[src/rtl/serial_adder_ctrl.sv]
// Bit-serial N-bit adder sequencer built around a single 1-bit full-adder cell.
// Operands are captured on start, summed LSB first, and the result is published with a done pulse.

module fuladder (
  input  logic a,
  input  logic b,
  input  logic ci,
  output logic s,
  output logic co
);
  assign s  = a ^ b ^ ci;
  assign co = (a & b) | (ci & (a ^ b));
endmodule

module serial_adder_ctrl #(
  parameter int WIDTH = 8
) (
  input  logic             clk,
  input  logic             rst_n,
  input  logic             start,
  input  logic [WIDTH-1:0] a_in,
  input  logic [WIDTH-1:0] b_in,
  input  logic             cin,
  output logic             busy,
  output logic             done,
  output logic [WIDTH-1:0] sum_out,
  output logic             cout
);

  localparam int            CW       = $clog2(WIDTH) + 1;
  localparam logic [CW-1:0] CNT_ZERO = CW'(0);
  localparam logic [CW-1:0] CNT_ONE  = CW'(1);
  localparam logic [CW-1:0] CNT_LAST = CW'(WIDTH - 1);

  typedef enum logic [1:0] {
    IDLE = 2'd0,
    RUN  = 2'd1,
    DONE = 2'd2
  } state_t;

  state_t           state_q, state_d;
  logic [WIDTH-1:0] a_sh_q, a_sh_d;
  logic [WIDTH-1:0] b_sh_q, b_sh_d;
  logic [WIDTH-1:0] s_sh_q, s_sh_d;
  logic             carry_q, carry_d;
  logic [CW-1:0]    cnt_q, cnt_d;
  logic             busy_q, busy_d;
  logic             done_q, done_d;
  logic [WIDTH-1:0] sum_q, sum_d;
  logic             cout_q, cout_d;
  logic             fa_sum_s, fa_carry_s;

  fuladder u_fa (
    .a  (a_sh_q[0]),
    .b  (b_sh_q[0]),
    .ci (carry_q),
    .s  (fa_sum_s),
    .co (fa_carry_s)
  );

  // Next-state and datapath control; a job may be accepted from IDLE or straight out of DONE.
  always_comb begin
    state_d = state_q;
    a_sh_d  = a_sh_q;
    b_sh_d  = b_sh_q;
    s_sh_d  = s_sh_q;
    carry_d = carry_q;
    cnt_d   = cnt_q;
    busy_d  = busy_q;
    done_d  = 1'b0;
    sum_d   = sum_q;
    cout_d  = cout_q;
    case (state_q)
      IDLE, DONE: begin
        if (start) begin
          a_sh_d  = a_in;
          b_sh_d  = b_in;
          carry_d = cin;
          cnt_d   = CNT_ZERO;
          busy_d  = 1'b1;
          state_d = RUN;
        end else begin
          busy_d  = 1'b0;
          state_d = IDLE;
        end
      end
      RUN: begin
        a_sh_d = a_sh_q >> 1'b1;
        b_sh_d = b_sh_q >> 1'b1;
        // Sum bits enter at the MSB so that after WIDTH shifts bit 0 sits at position 0.
        s_sh_d            = s_sh_q >> 1'b1;
        s_sh_d[WIDTH-1]   = fa_sum_s;
        carry_d           = fa_carry_s;
        if (cnt_q == CNT_LAST) begin
          cnt_d   = CNT_ZERO;
          sum_d   = s_sh_d;
          cout_d  = fa_carry_s;
          done_d  = 1'b1;
          busy_d  = 1'b0;
          state_d = DONE;
        end else begin
          cnt_d   = cnt_q + CNT_ONE;
          state_d = RUN;
        end
      end
      default: begin
        busy_d  = 1'b0;
        state_d = IDLE;
      end
    endcase
  end

  // State and datapath registers.
  always_ff @(posedge clk or negedge rst_n) begin
    if (!rst_n) begin
      state_q <= IDLE;
      a_sh_q  <= '0;
      b_sh_q  <= '0;
      s_sh_q  <= '0;
      carry_q <= 1'b0;
      cnt_q   <= CNT_ZERO;
      busy_q  <= 1'b0;
      done_q  <= 1'b0;
      sum_q   <= '0;
      cout_q  <= 1'b0;
    end else begin
      state_q <= state_d;
      a_sh_q  <= a_sh_d;
      b_sh_q  <= b_sh_d;
      s_sh_q  <= s_sh_d;
      carry_q <= carry_d;
      cnt_q   <= cnt_d;
      busy_q  <= busy_d;
      done_q  <= done_d;
      sum_q   <= sum_d;
      cout_q  <= cout_d;
    end
  end

  assign busy    = busy_q;
  assign done    = done_q;
  assign sum_out = sum_q;
  assign cout    = cout_q;

endmodule

[config.mk]
export PLATFORM = asap7
export DESIGN_NAME = serial_adder_ctrl
export DESIGN_NICKNAME = d
export VERILOG_FILES = /design/src/rtl/serial_adder_ctrl.sv
export SDC_FILE = /design/constraint.sdc
export NUM_CORES = 1
export LEC_CHECK = 0
export BUFFER_PORTS_ARGS = -buffer_cell BUFx2_ASAP7_75t_R
export CAP_MARGIN = 10
export CORE_AREA = 2 2 10.5 10.7
export CORNER = TC
export DETAILED_ROUTE_END_ITERATION = 8
export DIE_AREA = 0 0 12.5 12.7
export PLACE_DENSITY_LB_ADDON = 0.3
export SLEW_MARGIN = 20
export SYNTH_ARGS = -nofsm -noshare
export SYNTH_HDL_FRONTEND = slang
export SYNTH_SLANG_ARGS = --single-unit
[constraint.sdc]
# times in ps, capacitances in fF
create_clock -name clk -period 260 [get_ports clk]
set_clock_uncertainty 10 [all_clocks]
set_input_delay 13 -clock clk [delete_from_list [all_inputs] [get_ports clk]]
set_output_delay 13 -clock clk [all_outputs]
set_load 3 [all_outputs]
-- Word-level counts from Yosys, hierarchy flattened
Cells that the tools add are included.
- input bits: 20
- register bits after elaboration: 42
- word-level logic and storage cells: 43
- reductions and logical operators: 5
- bitwise operators: 5
- equality and inequality tests: 5
- muxes and demuxes: 17
- $add $sub $neg: 1
- operators by type and width (cell ; number):
    $pmux 8 s2 ; 2
    $mux 8 ; 2
    $mux 4 ; 2
    $pmux 4 s2 ; 1
    $mux 1 ; 6
    $add 4x1->4 const B ; 1
    $eq 4x3->1 const B ; 1
    $ne 2x2->1 const B ; 2
    $pmux 1 s2 ; 2
    $pmux 2 s2 ; 1
    $reduce_and 2->1 ; 2
    $and 1x1->1 ; 2
    $eq 2x1->1 const B ; 1
    $eq 2x2->1 const B ; 1
    $logic_not 2->1 ; 1
    $mux 2 ; 1
    $reduce_bool 2->1 ; 1
    $reduce_or 2->1 ; 1
    $xor 1x1->1 ; 2
    $or 1x1->1 ; 1

-- Longest topological paths before layout
- depth after elaboration: 4
- gate-level depth with buffers: 5
- depth with buffers taken out: 4

-- Hierarchy
Synthesis repeated with hierarchy kept, for this count alone.
- cell total of the unflattened synthesis: 175
- area, all modules: 28.110 sq um
- modules (own cells, without submodules) (module ; area an instance (sq um) ; cells an instance ; instances):
    serial_adder_ctrl ; 27.760 ; 172 ; 1
    fuladder ; 0.350 ; 3 ; 1

-- Worst setup path after synthesis
Ideal clock, no wire load.
- kind: register -> register
- from: register cnt_q[1]
- to: register cout_q (netlist: cout)
- setup slack: 36.7 ps
- period minus slack after synthesis: 223.3 ps
- cell stages (with the launch flop): 5
- data arrival time: 189.8 ps
- path through: DFFASRHQNx1 > OR3x1 > OR4x1 > BUFx6f > AOI21x1
- cells in the longest elaborated chain, start to end: 2
- RTL lines (what ; RTL line ; RTL):
    start, declared ; 46 ; logic [CW-1:0] cnt_q, cnt_d;
    start signal, assigned ; 132 ; cnt_q <= cnt_d;
    $eq 4x3->1 ; 94 ; if (cnt_q == CNT_LAST) begin
    $reduce_and 2->1 (no source line) ; -- ;
    end signal, assigned ; 136 ; cout_q <= cout_d;
    end, declared ; 50 ; logic cout_q, cout_d;
Every way passes these cells.
A chain may end at the register's enable or synchronous reset.

-- Worst setup path after layout
- from: register state_q[0]
- to: register a_sh_q[7]
- cells in the longest elaborated chain, start to end: 4
- elaborated cells between the ends (all ways): 8
- classes of those cells: 3 x eq/ne; 1 x mux; 4 x reduce/logical
- RTL lines (what ; RTL line ; RTL):
    start, declared ; 41 ; state_t state_q, state_d;
    start signal, assigned ; 127 ; state_q <= state_d;
    $eq 2x2->1 or $logic_not 2->1 (tied branches) ; 73 ; case (state_q)
    $reduce_or 2->1 ; 73 ;
    $ne 2x2->1 (no source line) or $reduce_bool 2->1 (tied branches) ; -- ;
    $reduce_and 2->1 (no source line) ; -- ;
    end signal, assigned ; 128 ; a_sh_q <= a_sh_d;
    end, declared ; 42 ; logic [WIDTH-1:0] a_sh_q, a_sh_d;
Several ways; a longest one is shown, not always the timed one.

==> impl_metrics.env <==
export IMPL_status="finished, final reports clean"
export IMPL_route_detailed_drc=0
export IMPL_grt_max_degree=41
export IMPL_globalplace_congestion=0.544
export IMPL_die_area_um2=159
export IMPL_finalCritPeriodShare_pct=93.3
export IMPL_synth_compound_area_share_pct=19.6
export IMPL_drv_cap=0
export IMPL_peakVddDrop_uv=5780
export IMPL_yosys_area_top_type="DFFASRHQNx1"
export IMPL_synth_warnings=1
export IMPL_r2r_end="a_sh_q[7]"
export IMPL_syn_inst=173
export IMPL_io_pins=31
export IMPL_setup_viol=0
export IMPL_place_area_um2=33.1
export IMPL_ys_top_cells_by_area="DFFASRHQNx1 55%, AND3x1 7.9%, AO221x1 7.9%, AOI21x1 6.7%, INVx1 5.4%"
export IMPL_avgRoutedWirePerCell_um=1.53
export IMPL_drive_gt1_share_pct=33.0
export IMPL_die_h_um=12.7
export IMPL_clock_sinks=40
export IMPL_dr_pass1_iters=4
export IMPL_path_cells="NAND2x1, OA21x2, AO32x1, BUFx2"
export IMPL_route_vias_total=2067
export IMPL_reg2regPathDepth=4
export IMPL_grt_pass1_vias=1911
export IMPL_dpl_hpwl_um=378
export IMPL_synth_top_area_share_pct=54.8
export IMPL_cts_htree_levels=2
export IMPL_core_um2=70.5
export IMPL_synthArstFlopShare_pct=100
export IMPL_portBuffers=30
export IMPL_cp_max_fo=10
export IMPL_clock_fmax_mhz=4120
export IMPL_worstSetupEndpointType="flip-flop"
export IMPL_yosys_most_used_dff="DFFASRHQNx1"
export IMPL_yosys_cell_count_top_type="DFFASRHQNx1"
export IMPL_syn_area_per_cell_um2=0.160
export IMPL_ys_seq_elements=40
export IMPL_worst_r2r_setup_slack_ps=17
export IMPL_slowest_stage="DFFASRHQNx1"
export IMPL_track_usage_pct=4.22
export IMPL_synthXorXnorAreaFrac_pct=0
export IMPL_finalSetupTns_ps=0
export IMPL_powerDensity_nw_per_um2=22700
export IMPL_critPathKind="flip-flop to flip-flop"
export IMPL_fin_crit_ps=243
export IMPL_rows=31
export IMPL_antenna_cells=0
export IMPL_rsz0062_at_grt="no"
export IMPL_synth_comb_area_leader="compound AO/OA/AOI/OAI gates"
export IMPL_final_area_um2=36.9
export IMPL_synth_commonest_cells="40 x DFFASRHQNx1, 34 x INVx1, 25 x AND3x1"
export IMPL_slew_viol_final=0
export IMPL_clockRootBuffer="BUFx2"
export IMPL_max_stage_delay_ps=90
export IMPL_cts_buffer_depth=2
export IMPL_grt_pass1_wl_um=886
export IMPL_synthDistinctLibCells=23
export IMPL_ant_nets=0
export IMPL_worstMarginPinSlew_ps=175
export IMPL_die_x_um=12.5
export IMPL_p_leak_nw=22.4
export IMPL_synthesis_area_um2=27.7
export IMPL_hold_viol_final=0
export IMPL_ys_seq_area_share_pct=54.8
export IMPL_cts_inserted_buffers=5
export IMPL_critPathLaunchType="flip-flop"
export IMPL_maxSlewHeadroom_pct=45.3
export IMPL_r2r_start="state_q[0]"
export IMPL_area_growth_pct=33.4
export IMPL_drtIter0Drc=50
export IMPL_yosys_area_share_simple_pct=14.9
export IMPL_drt_wl_total_um=537
export IMPL_initial_core_util_pct=39.2
export IMPL_insertion_delay_ps=54
export IMPL_grt_overflow=0
export IMPL_arrival_ps=274
export IMPL_viasPerCell=5.91
export IMPL_synth_fa_ha_area_share_pct=0.738
export IMPL_cp_required_ps=292
export IMPL_finalNetCount=308
export IMPL_holdCritPathClass="input pin to async pin"
export IMPL_cts_tree="built"
export IMPL_clk_pin_slew_worst_paths_ps=37
## how the worst max path moves through the flow
| stage | start | end | slack [ps] | cells after the start |
|---|---|---|---|---|
| global placement | state_q[0] | b_sh_q[5] | 30 | 3 |
| finish | state_q[0] | a_sh_q[7] | 17 | 4 |
| floorplan | cnt_q[1] | cout | 37 | 4 |
| detailed placement | state_q[0] | b_sh_q[5] | 25 | 3 |
| global route | state_q[0] | a_sh_q[7] | 6 | 4 |
| CTS | state_q[0] | a_sh_q[7] | 10 | 4 |
## flip-flops by register name (all words and copies together), names as in the netlist
name,count
s_sh_q,7
cnt_q,4
sum_out,8
carry_q,1
a_sh_q,8
b_sh_q,8
busy,1
cout,1
state_q,1
done,1
## critical path, delay by kind of cell (launching register included)
family / cells / cell delay [ps]
buf+inv: 1 / 18
flops: 1 / 90
compound gates: 2 / 74
simple gates: 1 / 36
## kinds of logic after synthesis
family	count (synthesis)
other cells	1
fa+ha+maj	1
flops	40
compound gates	40
simple gates	43
buf+inv	48
## area by class of cell
cell class | instances | area (um2)
Tap cell | 62 | 1.81
Clock buffer | 7 | 0.714
Timing Repair Buffer | 80 | 5.99
Inverter | 35 | 1.56
Tie cell | 40 | 1.75
Fill cell | 374 | 33.6
Multi-Input combinational cell | 85 | 9.83
Clock inverter | 1 | 0.0729
Sequential cell | 40 | 15.2
## per-layer routing
metal	part of all wire [%]	up-vias	routed length (um)	track usage [%]
M7	0	-	0	0
M6	0	0	0	0
M5	5.2	0	28	1.96
M4	8.8	29	47	1.45
M3	49	109	265	8.19
M2	36	1135	196	9.04
M1	-	794	-	-
## placed cells by master, fill, tap and decap left out
| master | netlist | layout |
|---|---|---|
| AO31x2 | 2 | 2 |
| BUFx3 | 0 | 11 |
| BUFx8 | 0 | 2 |
| AO21x1 | 1 | 1 |
| NAND2x1 | 3 | 3 |
| BUFx2 | 10 | 74 |
| AO32x1 | 3 | 3 |
| AO221x1 | 15 | 15 |
| OR4x1 | 1 | 1 |
| OA31x2 | 1 | 1 |
| AO22x1 | 1 | 1 |
| INVx1 | 34 | 34 |
| FAx1 | 1 | 1 |
| AOI21x1 | 16 | 16 |
| NOR3x1 | 1 | 1 |
| OR3x1 | 2 | 2 |
| AND3x1 | 25 | 25 |
| TIEHIx1 | 1 | 40 |
| DFFASRHQNx1 | 40 | 40 |
| NOR2x1 | 1 | 1 |
| AND5x1 | 9 | 9 |
| INVx3 | 1 | 2 |
| AND2x2 | 1 | 1 |
| OA21x2 | 1 | 2 |
## metrics by stage
| step | worst slack (ps) | hold slack (ps) | power [W] | std cells | utilization, % |
|---|---|---|---|---|---|
| after floorplan | 36.7 | -18.2 | 0.000657 | 212 | - |
| after global placement | 30.3 | 32.3 | 0.000717 | 301 | 46.9 |
| after detailed placement | 25.5 | 32.6 | 0.000722 | 301 | 46.9 |
| after CTS | 9.94 | 7.83 | 0.000836 | 348 | 52.0 |
| after global routing | 6.27 | 7.53 | 0.000875 | 350 | 52.3 |
| final | 17.4 | 5.31 | 0.000839 | 350 | 52.3 |
## repair_timing
| action | 4_1_cts | 5_1_grt |
|---|---|---|
| endpoints found under the setup margin | 0 | 2 |
| hold buffers | 39 | 0 |
| endpoints found under the hold margin | 60 | 0 |
| resized for setup | 0 | 0 |
| setup buffers | 0 | 1 |
## power breakdown
part           internal, W  switching [W]
Sequential        0.000294      0.0000493
Combinational     0.000177       0.000212
Clock            0.0000469      0.0000590
(Power assumes the default switching activity.)
